<file path="src/rtl/lsu_align_seq_pkg.sv">
// Shared definitions for the load/store alignment sequencer: access length
// encodings, FSM state encoding and the byte-lane mask helper.
package lsu_align_seq_pkg;

    localparam logic [1:0] LEN_B = 2'b00;
    localparam logic [1:0] LEN_H = 2'b01;
    localparam logic [1:0] LEN_W = 2'b10;
    localparam logic [1:0] LEN_D = 2'b11;

    typedef enum logic [2:0] {
        ST_IDLE  = 3'd0,
        ST_BEAT0 = 3'd1,
        ST_WAIT0 = 3'd2,
        ST_BEAT1 = 3'd3,
        ST_WAIT1 = 3'd4,
        ST_RESP  = 3'd5
    } state_t;

    // One bit per byte touched by an access of the given length.
    function automatic logic [7:0] lenmask(input logic [1:0] length);
        case (length)
            LEN_B:   return 8'h01;
            LEN_H:   return 8'h03;
            LEN_W:   return 8'h0F;
            default: return 8'hFF;
        endcase
    endfunction

endpackage

</file>
<file path="src/rtl/lsu_align_seq_if.sv">
// Request, data-bus and response signals of the alignment sequencer.
// slave is the sequencer's view, master is the execute stage / bus side.
interface lsu_align_seq_if #(
    parameter int XLEN   = 32,
    parameter int ADDR_W = 32
);
    localparam int NB = XLEN / 8;

    logic              i_req_valid;
    logic              o_req_ready;
    logic [ADDR_W-1:0] i_req_addr;
    logic [XLEN-1:0]   i_req_wdata;
    logic [1:0]        i_req_length;
    logic              i_req_signed;
    logic              i_req_write;

    logic              o_bus_valid;
    logic              i_bus_ready;
    logic [ADDR_W-1:0] o_bus_addr;
    logic [XLEN-1:0]   o_bus_wdata;
    logic [NB-1:0]     o_bus_we;
    logic              o_bus_write;
    logic              i_bus_rvalid;
    logic [XLEN-1:0]   i_bus_rdata;

    logic              o_rsp_valid;
    logic [XLEN-1:0]   o_rsp_rdata;
    logic              o_rsp_err;

    modport slave (
        input  i_req_valid, i_req_addr, i_req_wdata, i_req_length, i_req_signed, i_req_write,
        input  i_bus_ready, i_bus_rvalid, i_bus_rdata,
        output o_req_ready, o_bus_valid, o_bus_addr, o_bus_wdata, o_bus_we, o_bus_write,
        output o_rsp_valid, o_rsp_rdata, o_rsp_err
    );

    modport master (
        output i_req_valid, i_req_addr, i_req_wdata, i_req_length, i_req_signed, i_req_write,
        output i_bus_ready, i_bus_rvalid, i_bus_rdata,
        input  o_req_ready, o_bus_valid, o_bus_addr, o_bus_wdata, o_bus_we, o_bus_write,
        input  o_rsp_valid, o_rsp_rdata, o_rsp_err
    );

endinterface

</file>
<file path="src/rtl/lsu_rd_extract.sv">
// Read-data extraction: shifts the {hi,lo} beat pair down by the byte
// offset, keeps the accessed bytes and sign- or zero-extends the result.
module lsu_rd_extract
    import lsu_align_seq_pkg::*;
#(
    parameter int XLEN = 32
) (
    input  logic [XLEN-1:0]              hi,
    input  logic [XLEN-1:0]              lo,
    input  logic [$clog2(XLEN/8)-1:0]    off,
    input  logic [1:0]                   length,
    input  logic                         is_signed,
    output logic [XLEN-1:0]              result
);
    localparam int NB = XLEN / 8;

    logic [XLEN-1:0] win;
    logic [XLEN-1:0] dmask;
    logic            msb;
    int              bytes;

    // Window the pair, mask to the access size and extend from its top bit.
    always_comb begin
        bytes = 1 << length;
        win   = XLEN'({hi, lo} >> (8 * int'(off)));
        for (int i = 0; i < NB; i++) begin
            dmask[8*i +: 8] = (i < bytes) ? 8'hFF : 8'h00;
        end
        case (length)
            LEN_B:   msb = win[7];
            LEN_H:   msb = win[15];
            LEN_W:   msb = win[31];
            default: msb = win[XLEN-1];
        endcase
        // A full-width access has dmask all ones, so ~dmask adds nothing.
        result = (win & dmask) | ((is_signed && msb) ? ~dmask : '0);
    end

endmodule

</file>
<file path="src/rtl/lsu_align_seq.sv">
// Load/store alignment sequencer: one request at a time, split into one or
// two NB-aligned bus beats, read data re-aligned on the way back.
//
//   state  | meaning
//   IDLE   | ready for a request
//   BEAT0  | first (or only) bus beat presented
//   WAIT0  | waiting for first beat completion
//   BEAT1  | second beat of a split access presented
//   WAIT1  | waiting for second beat completion
//   RESP   | one-cycle response pulse
module lsu_align_seq
    import lsu_align_seq_pkg::*;
#(
    parameter int XLEN        = 32,
    parameter int ADDR_W      = 32,
    parameter bit MISALIGN_EN = 1'b1
) (
    input  logic              i_clk,
    input  logic              i_rst_n,
    lsu_align_seq_if.slave    bus
);
    localparam int NB    = XLEN / 8;
    localparam int OFF_W = $clog2(NB);

    state_t            state, state_nxt;
    logic [ADDR_W-1:0] addr_q;
    logic [XLEN-1:0]   wdata_q, lo_q, hi_q;
    logic [1:0]        len_q;
    logic              sgn_q, write_q, err_q, split_q;

    logic              accept, split_in, err_in;
    logic [OFF_W-1:0]  off_q;
    logic [ADDR_W-1:0] base;
    logic [XLEN-1:0]   dmask, wdata_m, rd_result;
    int                bytes_in, bytes_q;

    assign accept   = (state == ST_IDLE) && bus.i_req_valid;
    assign bytes_in = 1 << bus.i_req_length;
    assign split_in = (int'(bus.i_req_addr[OFF_W-1:0]) + bytes_in) > NB;
    assign err_in   = ((bus.i_req_length == LEN_D) && (XLEN == 32)) || (split_in && !MISALIGN_EN);

    assign off_q   = addr_q[OFF_W-1:0];
    assign base    = {addr_q[ADDR_W-1:OFF_W], OFF_W'(0)};
    assign bytes_q = 1 << len_q;

    // Store data limited to the accessed bytes before lane positioning.
    always_comb begin
        for (int i = 0; i < NB; i++) begin
            dmask[8*i +: 8] = (i < bytes_q) ? 8'hFF : 8'h00;
        end
        wdata_m = wdata_q & dmask;
    end

    lsu_rd_extract #(.XLEN(XLEN)) u_rd_extract (
        .hi        (hi_q),
        .lo        (lo_q),
        .off       (off_q),
        .length    (len_q),
        .is_signed (sgn_q),
        .result    (rd_result)
    );

    // State register.
    always_ff @(posedge i_clk or negedge i_rst_n) begin
        if (!i_rst_n) state <= ST_IDLE;
        else          state <= state_nxt;
    end

    // Request capture and read-beat capture.
    always_ff @(posedge i_clk or negedge i_rst_n) begin
        if (!i_rst_n) begin
            addr_q  <= '0;
            wdata_q <= '0;
            len_q   <= '0;
            sgn_q   <= 1'b0;
            write_q <= 1'b0;
            err_q   <= 1'b0;
            split_q <= 1'b0;
            lo_q    <= '0;
            hi_q    <= '0;
        end else begin
            if (accept) begin
                addr_q  <= bus.i_req_addr;
                wdata_q <= bus.i_req_wdata;
                len_q   <= bus.i_req_length;
                sgn_q   <= bus.i_req_signed;
                write_q <= bus.i_req_write;
                err_q   <= err_in;
                split_q <= split_in;
                lo_q    <= '0;
                hi_q    <= '0;
            end
            if (state == ST_WAIT0 && bus.i_bus_rvalid) lo_q <= bus.i_bus_rdata;
            if (state == ST_WAIT1 && bus.i_bus_rvalid) hi_q <= bus.i_bus_rdata;
        end
    end

    // Next-state logic.
    always_comb begin
        state_nxt = state;
        case (state)
            ST_IDLE:  if (bus.i_req_valid) state_nxt = err_in ? ST_RESP : ST_BEAT0;
            ST_BEAT0: if (bus.i_bus_ready) state_nxt = ST_WAIT0;
            ST_WAIT0: if (bus.i_bus_rvalid) state_nxt = split_q ? ST_BEAT1 : ST_RESP;
            ST_BEAT1: if (bus.i_bus_ready) state_nxt = ST_WAIT1;
            ST_WAIT1: if (bus.i_bus_rvalid) state_nxt = ST_RESP;
            ST_RESP:  state_nxt = ST_IDLE;
            default:  state_nxt = ST_IDLE;
        endcase
    end

    // Outputs decoded from state so reset clears them immediately.
    always_comb begin
        bus.o_req_ready = (state == ST_IDLE);
        bus.o_bus_valid = 1'b0;
        bus.o_bus_addr  = '0;
        bus.o_bus_wdata = '0;
        bus.o_bus_we    = '0;
        bus.o_bus_write = 1'b0;
        bus.o_rsp_valid = 1'b0;
        bus.o_rsp_err   = 1'b0;
        bus.o_rsp_rdata = '0;
        case (state)
            ST_BEAT0: begin
                bus.o_bus_valid = 1'b1;
                bus.o_bus_addr  = base;
                bus.o_bus_wdata = wdata_m << (8 * int'(off_q));
                bus.o_bus_we    = write_q ? NB'(lenmask(len_q) << off_q) : '0;
                bus.o_bus_write = write_q;
            end
            ST_BEAT1: begin
                bus.o_bus_valid = 1'b1;
                bus.o_bus_addr  = base + ADDR_W'(NB);
                bus.o_bus_wdata = wdata_q >> (8 * (NB - int'(off_q)));
                bus.o_bus_we    = write_q ? NB'(lenmask(len_q) >> (NB - int'(off_q))) : '0;
                bus.o_bus_write = write_q;
            end
            ST_RESP: begin
                bus.o_rsp_valid = 1'b1;
                bus.o_rsp_err   = err_q;
                bus.o_rsp_rdata = (write_q || err_q) ? '0 : rd_result;
            end
            default: ;
        endcase
    end

endmodule

</file>
<file path="src/flat_wrapper.sv">
// flat-port wrapper written by rule: the top's interface ports become plain ports
module lsu_align_seq_flat import lsu_align_seq_pkg::*;
#(
    parameter int XLEN        = 32,
    parameter int ADDR_W      = 32,
    parameter bit MISALIGN_EN = 1'b1
)
  (i_clk, i_rst_n, bus_i_req_valid, bus_i_req_addr, bus_i_req_wdata, bus_i_req_length, bus_i_req_signed, bus_i_req_write, bus_i_bus_ready, bus_i_bus_rvalid, bus_i_bus_rdata, bus_o_req_ready, bus_o_bus_valid, bus_o_bus_addr, bus_o_bus_wdata, bus_o_bus_we, bus_o_bus_write, bus_o_rsp_valid, bus_o_rsp_rdata, bus_o_rsp_err);
  lsu_align_seq_if #(.XLEN(XLEN), .ADDR_W(ADDR_W)) bus_i ();
  input  logic i_clk;
  input  logic i_rst_n;
  input wire logic [$bits(bus_i.i_req_valid)-1:0] bus_i_req_valid;
  input wire logic [$bits(bus_i.i_req_addr)-1:0] bus_i_req_addr;
  input wire logic [$bits(bus_i.i_req_wdata)-1:0] bus_i_req_wdata;
  input wire logic [$bits(bus_i.i_req_length)-1:0] bus_i_req_length;
  input wire logic [$bits(bus_i.i_req_signed)-1:0] bus_i_req_signed;
  input wire logic [$bits(bus_i.i_req_write)-1:0] bus_i_req_write;
  input wire logic [$bits(bus_i.i_bus_ready)-1:0] bus_i_bus_ready;
  input wire logic [$bits(bus_i.i_bus_rvalid)-1:0] bus_i_bus_rvalid;
  input wire logic [$bits(bus_i.i_bus_rdata)-1:0] bus_i_bus_rdata;
  output wire logic [$bits(bus_i.o_req_ready)-1:0] bus_o_req_ready;
  output wire logic [$bits(bus_i.o_bus_valid)-1:0] bus_o_bus_valid;
  output wire logic [$bits(bus_i.o_bus_addr)-1:0] bus_o_bus_addr;
  output wire logic [$bits(bus_i.o_bus_wdata)-1:0] bus_o_bus_wdata;
  output wire logic [$bits(bus_i.o_bus_we)-1:0] bus_o_bus_we;
  output wire logic [$bits(bus_i.o_bus_write)-1:0] bus_o_bus_write;
  output wire logic [$bits(bus_i.o_rsp_valid)-1:0] bus_o_rsp_valid;
  output wire logic [$bits(bus_i.o_rsp_rdata)-1:0] bus_o_rsp_rdata;
  output wire logic [$bits(bus_i.o_rsp_err)-1:0] bus_o_rsp_err;
  assign bus_i.i_req_valid = bus_i_req_valid;
  assign bus_i.i_req_addr = bus_i_req_addr;
  assign bus_i.i_req_wdata = bus_i_req_wdata;
  assign bus_i.i_req_length = bus_i_req_length;
  assign bus_i.i_req_signed = bus_i_req_signed;
  assign bus_i.i_req_write = bus_i_req_write;
  assign bus_i.i_bus_ready = bus_i_bus_ready;
  assign bus_i.i_bus_rvalid = bus_i_bus_rvalid;
  assign bus_i.i_bus_rdata = bus_i_bus_rdata;
  assign bus_o_req_ready = bus_i.o_req_ready;
  assign bus_o_bus_valid = bus_i.o_bus_valid;
  assign bus_o_bus_addr = bus_i.o_bus_addr;
  assign bus_o_bus_wdata = bus_i.o_bus_wdata;
  assign bus_o_bus_we = bus_i.o_bus_we;
  assign bus_o_bus_write = bus_i.o_bus_write;
  assign bus_o_rsp_valid = bus_i.o_rsp_valid;
  assign bus_o_rsp_rdata = bus_i.o_rsp_rdata;
  assign bus_o_rsp_err = bus_i.o_rsp_err;
  lsu_align_seq #(.XLEN(XLEN), .ADDR_W(ADDR_W), .MISALIGN_EN(MISALIGN_EN)) u_core (.i_clk(i_clk), .i_rst_n(i_rst_n), .bus(bus_i));
endmodule
</file>
<file path="config.mk">
export PLATFORM = asap7
export DESIGN_NAME = lsu_align_seq_flat
export DESIGN_NICKNAME = d
export VERILOG_FILES = /design/src/rtl/lsu_align_seq_pkg.sv /design/src/rtl/lsu_align_seq_if.sv /design/src/rtl/lsu_rd_extract.sv /design/src/rtl/lsu_align_seq.sv /design/src/flat_wrapper.sv
export SDC_FILE = /design/constraint.sdc
export NUM_CORES = 1
export LEC_CHECK = 0
export ABC_CLOCK_PERIOD_IN_PS = 978
export BUFFER_PORTS_ARGS = -buffer_cell BUFx2_ASAP7_75t_R
export CAP_MARGIN = 20
export CORE_ASPECT_RATIO = 2
export CORE_MARGIN = 0.5
export CORE_UTILIZATION = 50
export CORNER = WC
export CTS_BUF_LIST = BUFx16f_ASAP7_75t_R
export CTS_CLUSTER_SIZE = 24
export DETAILED_ROUTE_END_ITERATION = 16
export PLACE_DENSITY = 0.8
export SYNTH_ARGS = -nofsm -noshare
export SYNTH_HDL_FRONTEND = slang
export SYNTH_SLANG_ARGS = --single-unit
</file>
<file path="constraint.sdc">
# times in ps, capacitances in fF
create_clock -name i_clk -period 978 [get_ports i_clk]
set_input_delay 0 -clock i_clk [delete_from_list [all_inputs] [get_ports i_clk]]
set_output_delay 0 -clock i_clk [all_outputs]
set_load 0.5 [all_outputs]
</file>
Yosys cells after proc, flatten, opt, wreduce, memory -nomap -nowiden
Cells that the tools add are included.
Widths: inputs -> output; s select.

operators by class
  $add $sub $neg = 3
  multipliers = 0
  div/mod/pow operators = 0
  magnitude comparators = 5
  equality and inequality tests = 13
  shifts and indexed selects = 7
  mux-type cells = 31
  bitwise logic cells = 4
  reduce and logical (&&, ||, !) cells = 11

operators with widths
  cell                   count
  $mux 32                6
  $pmux 32 s2            2
  $and 32x32->32         2
  $lt 3x32->1 const A    2
  $shl 1x2->32 const A   2
  $shr 64x5->32          1
  $mux 8                 6
  $add 3x32->32          1
  $add 32x3->32 const B  1
  $gt 32x4->1 const B    1
  $lt 1x32->1 const A    1
  $lt 2x32->1 const A    1
  $not 32->32            1
  $or 32x32->32          1
  $shl 32x5->32          1
  $shr 32x32->32         1
  $shr 8x32->4           1
  $pmux 8 s3             1
  $mux 3                 7
  $pmux 3 s5             1
  $ne 2x2->1 const B     5
  $mux 4                 2
  $pmux 4 s2             1
  $shl 8x2->4            1
  other kinds (15)       25

storage, ports and cells
  bits in registers = 137
  latch bits = 0
  RAM bits = 0
  memory bits (read-only) = 0
  bits of input ports = 105
  output and inout bits = 105
  word-level logic and storage cells = 84
  memories kept = 0

Longest topological paths before layout
Gate-level depths: netlist of run 1.

  depth after elaboration = 8
  mapped depth = 8
  gate-level depth less buffers = 5

Modules after synthesis
A second synthesis of run 1 with hierarchy kept.

unflattened totals
  cells, all modules = 1143
  area total of the unflattened synthesis = 146.062 um2

by module, submodules not included
  module          instances  cells each  area an instance (um2)  sequential area each (um2)
  lsu_align_seq   1          896         122.166                 51.934
  lsu_rd_extract  1          247         23.897                  0.000

Worst setup path before layout of run 1
OpenSTA, ideal clock, no wires.

  path kind = register -> output
  start point = register u_core.addr_q[12]
  end point = output bus_o_bus_addr[28]
  arrival time = 478.4 ps
  required time = 978.0 ps
  setup slack = 499.6 ps
  stages on the path, launching flop included = 7
  buffers on the path = 1
  cells stage by stage = DFFASRHQNx1 OR5x2 OR5x1 OR4x1 NAND2x1 OA211x2 BUFx6f

between the ends
  word-level cells in the longest chain between the ends = 2

ends and longest elaborated chain
  element                   line                  RTL
  start: declaration        lsu_align_seq.sv:26   logic [ADDR_W-1:0] addr_q;
  start signal: assignment  lsu_align_seq.sv:83   addr_q <= bus.i_req_addr;
  $add 32x3->32             lsu_align_seq.sv:133  bus.o_bus_addr = base + ADDR_W'(NB);
  $pmux 32 s2               lsu_align_seq.sv:123  case (state)
  end: declaration          flat_wrapper.sv:23    output wire logic [$bits(bus_i.o_bus_addr)-1:0] bus_o_bus_addr;

No other way between the ends.

Final worst setup path of run 1
  start point = register u_core.state[1]
  end point = output bus_o_bus_addr[19]

between the ends
  word-level cells in the longest chain between the ends = 2
  elaborated cells between the ends (all ways) = 3
  those cells by class = 2 x eq/ne; 1 x mux

ends and longest elaborated chain
  element                                          line                  RTL
  start: declaration                               lsu_align_seq.sv:25   state_t state, state_nxt;
  start signal: assignment                         lsu_align_seq.sv:66   else state <= state_nxt;
  $eq 3x2->1 / $eq 3x1->1 (equally long branches)  n/a
  $pmux 32 s2 *                                    lsu_align_seq.sv:123

Mark *: on every way between the ends. The rest lies on a longest branch, timed or not.

==> impl_summary.txt, run 1 <==
----------------------------------------------------
[Floorplanning]
  Number of top-level pins ... 210
  Die extent in y ... 23.8 microns
  Area of the die ... 295 sq um
  Horizontal die dimension ... 12.4 microns
  Starting density of the core ... 50.5%
  Number of rows created at floorplan ... 84
  Core Region ... 257 sq um

[Global routing]
  Maximum number of pins on one net before global-route repair ... 77
  Global-route usage over all layers ... 14.0%
  Vias in the first global route ... 10900
  Global-route wire length before repair ... 5270 microns
  Global route total overflow ... 0

[Drt]
  Aggregate routed wire length ... 3360 microns
  Vias post-DR ... 11900
  Count of nets left with antenna violations after detail routing ... 0
  Number of detailed-route iterations in the first pass ... 4
  Via density ... 6.96
  Routed wire length per instance ... 1.97 microns
  Violation count after the first detailed-routing iteration ... 301
  DRC violation count after routing ... 0

[Clock tree]
  Deepest clock path buffer count ... 2
  TritonCTS Buffers ... 17
  Cell chosen for the clock root ... BUFx16f
  Clock tree from TritonCTS ... built
  Clk Latency, worst-skew pair ... 83 ps
  Count of clock tree sinks ... 129
  # H-tree levels ... 4
  CTS clk-pin slew, worst paths ... 16 ps

[Power]
  VDD IR-drop max ... 2290 uV
  Leakage component of the power ... 1830 nW
  Power consumption ... 922 uW
  Power density over cell area ... 5390 nW/um^2

[Layout]
  Most used cells in the layout excluding fill and tap cells ... 450 x BUFx2, 146 x AO21x1, 129 x DFFASRHQNx1, 129 x TIEHIx1, 104 x INVx1
  Commonest non-fill, non-tap cell in the layout ... BUFx2
  Nets ... 1629
  Antenna diodes ... 0
  # fillers ... 1247
  Area added between synthesis and finish ... 31.8%
  Utilization after layout ... 66.5%
  Fraction of layout cells with a size suffix above 1 ... 42.2%

[Synth]
  Xor and xnor fraction of the mapped netlist area ... 0.741%
  Sequential fraction of the synthesis area ... 37.7%
  Synth Cell Area ... 130 sq um
  Synth unique cells ... 36
  Fraction of post-synthesis cell area in the top cell type by area ... 37.7%
  Number of warnings issued by yosys ... 1
  Synth async-reset ratio ... 100%
  Post-synthesis simple-gate area fraction ... 22.5%
  Number of instances in the synthesized netlist ... 1043
  Adder and majority gate portion of the synthesized area ... 0%
  Total of flip-flops plus latches after synthesis ... 129
  Combinational family with the most area after synthesis ... compound AO/OA/AOI/OAI gates
  Cell type with the highest aggregate area in the netlist ... DFFASRHQNx1
  Share of the synthesized area in compound gates (AO/OA/AOI/OAI) ... 28.3%
  Avg Synthesized Cell Area ... 0.124 sq um
  Top post-synthesis cells by area ... DFFASRHQNx1 38%, AO21x1 9.8%, BUFx2 6.7%
  Most used DFF post-synth ... DFFASRHQNx1

[Timing]
  Max Clk Rate ... 1.38 GHz
  Relative slew slack ... 19.0%
  Final clock skew ... 6.96 ps
  RSZ-0062 raised after global routing ... no
  Final Slew Violations ... 0
  Worst-margin pin slew ... 259 ps
  Final critical-path share of the clock period ... 73.9%
  Number of hold violations in the final report ... 0
  Count of final setup violators ... 0
  Total negative slack for setup checks ... 0 ps
  Shortest period the worst path allows ... 723 ps

[Status]
  Run status ... finished, final reports clean

[Placement]
  Final weighted congestion in routability-driven placement ... 0.552
  DPL Wire Length ... 2200 microns
  I/O Buffers ... 207

[Critical path]
  Source of the worst register-to-register timing path ... u_core.state[1]
  Crit start category ... register
  Category of the worst setup path capture point ... primary output
  Start point of the critical path ... u_core.state[1]
  Req. time, crit path ... 978 ps
  Worst Path Class, Setup ... register to primary output
  Worst Path Max Fanout ... 21
  Data arrival at the endpoint of the critical path ... 723 ps

[Hold path]
  Type of the most critical hold path ... input port to register
  Min-Delay Startpoint ... bus_i_bus_rdata[24]

[Run]
  Count of max-cap constraint violations ... 0

----------------------------------------------------
[through the flow]
stage | instances | setup slack [ps] | cell area (sq um) | hold slack (ps)
2_1_floorplan | 1172 | 500 | 135 | -28.2
3_3_place_gp | 1436 | 357 | 147 | 36.3
3_5_place_dp | 1436 | 352 | 147 | 36.7
4_1_cts | 1702 | 262 | 171 | 0.0301
5_1_grt | 1704 | 239 | 171 | 0.0904
6_report | 1704 | 255 | 171 | 0.581
[report_power, final]
part           switching [mW]  internal [mW]
clock network          0.0573         0.0966
logic                   0.238          0.252
registers              0.0710          0.205
total                   0.366          0.554
[area by class of cell]
| type | instances | area (sq um) | area share (%) |
|---|---|---|---|
| Clock buffer | 17 | 5.45 | 3.19 |
| Clock inverter | 14 | 0.962 | 0.562 |
| Inverter | 105 | 4.65 | 2.72 |
| Sequential cell | 129 | 48.9 | 28.6 |
| Tie cell | 131 | 5.73 | 3.35 |
| Multi-Input combinational cell | 682 | 66.8 | 39.1 |
| Timing Repair Buffer | 458 | 33.7 | 19.7 |
| Tap cell | 168 | 4.90 | 2.86 |
[registers in the layout, indices dropped and copies added, names as in the netlist]
signal / cells
u_core.addr_q: 32
u_core.err_q: 1
u_core.hi_q: 24
u_core.len_q: 2
u_core.lo_q: 32
u_core.sgn_q: 1
u_core.split_q: 1
u_core.state: 3
u_core.wdata_q: 32
u_core.write_q: 1
[critical path, cell delays in order (launching register included)]
cell and delay, ps:
DFFASRHQNx1 173, OR5x1 118, OR4x1 141, OR5x1 102, OR2x2 47, AND3x1 26
BUFx2 29
[routing by layer]
metal / track usage (%) / part of all wire, % / routed length [microns] / vias to the layer above
M6: 0 / 0 / 0 / 0
M5: 3.47 / 2.6 / 88 / 0
M2: 31.6 / 32 / 1080 / 6281
M3: 29.8 / 52 / 1730 / 1078
M1: - / - / - / 4394
M7: 0 / 0 / 0 / -
M4: 3.42 / 14 / 457 / 109
[kinds of logic after synthesis]
family | Yosys count
compound gates | 348
xor+xnor | 6
buf+inv | 230
flops | 129
other cells | 2
simple gates | 328
[cell usage after synthesis, types with 12 or more instances]
cell type	number
INVx1	104
AO32x1	27
AND2x2	43
NOR2x1	75
AND3x1	42
OA211x2	48
AOI21x1	12
DFFASRHQNx1	129
NAND2x1	82
OR3x1	56
OA21x2	48
BUFx2	120
OAI21x1	16
AO22x1	33
AO21x1	146
[path summary, 6_finish.rpt]
path	to	slack, ps	cells past startpoint
setup / recovery	bus_o_bus_addr[19]	255	6
hold / removal	u_core.lo_q[24]	0.6	4
setup reg to reg	u_core.wdata_q[20]	299	6
hold reg to reg	u_core.hi_q[19]	101	2
max in group asynchronous	u_core.lo_q[20]	901	4
min in group asynchronous	u_core.wdata_q[2]	17	4
[timing repair]
| item | CTS | global route |
|---|---|---|
| endpoints found under the hold margin | 195 | 2 |
| hold buffers | 235 | 2 |
| setup buffers | 0 | 0 |
(Power assumes the default switching activity.)
==> run 2: changes to the inputs <==
ABC_CLOCK_PERIOD_IN_PS = 760   (was 978)
clock period = 760 ps   (was 978 ps; I/O delays follow)
==> run 2 against run 1 <==
Against the previous run:
- critical path depth increased by 1
- clock power increased by 31%
- count of clock-buffer cells in the layout unchanged
- setup slack got worse by 150 ps
- final area increased by 1.9%
- non-clock buffer count increased by 41
- critical path type unchanged
- critical endpoint is now bus_o_bus_wdata[28]
==> impl_summary.txt, run 2 (synthesis results as in run 1) <==
----------------------------------------------------
[Layout]
  Antenna diodes ... 0
  Commonest non-fill, non-tap cell in the layout ... BUFx2
  Area added between synthesis and finish ... 34.3%
  Post-route non-filler standard cell count ... 1746
  Utilization after layout ... 67.8%
  Fraction of layout cells with a size suffix above 1 ... 43.9%
  Top flop regs ... u_core.addr_q: 32 flops, u_core.lo_q: 32 flops, u_core.wdata_q: 32 flops
  Most used cells in the layout excluding fill and tap cells ... 490 x BUFx2, 146 x AO21x1, 129 x DFFASRHQNx1, 129 x TIEHIx1, 102 x INVx1
  Nets ... 1670

[Run]
  Count of max-cap constraint violations ... 0

[Drt]
  Aggregate routed wire length ... 3450 microns
  Via density ... 6.88
  Routed wire length per instance ... 1.97 microns
  Violation count after the first detailed-routing iteration ... 276
  Count of nets left with antenna violations after detail routing ... 0
  Number of detailed-route iterations in the first pass ... 6
  DRC violation count after routing ... 0
  Vias post-DR ... 12000

[Global routing]
  M2 usage in global routing ... 31.3%
  Global-route wire length before repair ... 5370 microns
  Global-route usage over all layers ... 14.4%
  Global route total overflow ... 0
  M4 GRT Util ... 4.07%
  Most used routing layer in global routing ... M2
  Maximum number of pins on one net before global-route repair ... 85
  Vias in the first global route ... 11100
  M3 usage ... 30.5%

[Timing]
  Count of final setup violators ... 0
  Worst path setup slack after routing ... 104 ps
  Number of hold violations in the final report ... 0
  Total negative slack for setup checks ... 0 ps
  Final clock skew ... 6.50 ps
  Worst-margin pin slew ... 255 ps
  Shortest period the worst path allows ... 656 ps
  Relative slew slack ... 20.4%
  Max Clk Rate ... 1.52 GHz
  RSZ-0062 raised after global routing ... no
  Final Slew Violations ... 0
  Final critical-path share of the clock period ... 86.4%

[Status]
  Run status ... finished, final reports clean

[Clock tree]
  Post-CTS setup buffer count ... 0
  Deepest clock path buffer count ... 2
  Cell chosen for the clock root ... BUFx16f
  Count of clock tree sinks ... 129
  CTS clk-pin slew, worst paths ... 16 ps
  # H-tree levels ... 4
  Cts hold-fix bufs ... 266
  TritonCTS Buffers ... 17
  Clock tree from TritonCTS ... built
  Clk Latency, worst-skew pair ... 82 ps

[Placement]
  Final weighted congestion in routability-driven placement ... 0.574
  DPL Wire Length ... 2220 microns
  Instance count after placement with tap cells included ... 1439
  I/O Buffers ... 207
  Worst-case setup slack after placement ... 195 ps

[Critical path]
  Start point of the critical path ... u_core.addr_q[0]
  Data arrival at the endpoint of the critical path ... 656 ps
  Worst Path Max Fanout ... 84
  Count of cells along the worst register-to-register path ... 8
  Req. time, crit path ... 760 ps
  Category of the worst setup path capture point ... primary output
  Crit start category ... register
  Source of the worst register-to-register timing path ... u_core.state[1]
  Worst Path Class, Setup ... register to primary output

[Floorplanning]
  Area of the die ... 295 sq um
  Horizontal die dimension ... 12.4 microns
  Die extent in y ... 23.8 microns
  Core Region ... 257 sq um
  Number of rows created at floorplan ... 84
  Starting density of the core ... 50.5%
  Number of top-level pins ... 210

[Power]
  Leakage component of the power ... 1890 nW
  Power density over cell area ... 6960 nW/um^2
  VDD IR-drop max ... 3420 uV
  Power consumption ... 1.21 mW

[Hold path]
  Min-Delay Startpoint ... bus_i_bus_rdata[13]
  Worst Hold Depth ... 4
  Type of the most critical hold path ... input port to register

----------------------------------------------------
[run 2: cell count changes in the layout (fill, tap and decap cells not counted), sizes merged]
cell / previous run / this run
BUF: 475 / 516
INV: 119 / 120
[run 2: layout make-up]
cell class	count	area, sq um
fill	1225	82.9
multi-input combinational	682	66.8
sequential	129	48.9
timing repair buffer	499	36.7
tie	131	5.73
clock buffer	17	5.45
tap	168	4.90
inverter	105	4.65
clock inverter	15	1.15
[run 2: stage by stage]
| stage | hold slack, ps | cell area, sq um |
|---|---|---|
| floorplan | -28.2 | 135 |
| global placement | 36.1 | 148 |
| detailed placement | 36.7 | 148 |
| CTS | 0.0646 | 174 |
| global route | -0.0115 | 174 |
| finish | 1.84 | 174 |
[run 2: path summary, 6_finish.rpt]
kind	endpoint	slack (ps)
worst max register to register	u_core.lo_q[22]	142
worst min register to register	u_core.hi_q[17]	103
min in group asynchronous	u_core.wdata_q[26]	15
max in group asynchronous	u_core.hi_q[15]	660
worst min-delay path	u_core.hi_q[13]	2
worst max-delay path	bus_o_bus_wdata[28]	104
[run 2: worst max-delay path, cell delays in order, from the launching register on]
cell,delay (ps)
DFFASRHQNx1,97
BUFx5,111
BUFx2,149
AND3x1,70
AO21x1,32
AND2x2,33
OA21x2,31
BUFx2,27
[run 2: routing by layer]
layer	part of all wire [%]	wire, microns
M2	31	1060
M3	51	1760
M4	15	502
M5	3.7	126
M6	0.029	1
M7	0	0
[run 2: power breakdown]
group	internal (mW)	leakage [nW]	switching (mW)
sequential	0.264	282	0.0943
clock	0.126	138	0.0765
combinational	0.340	1470	0.310
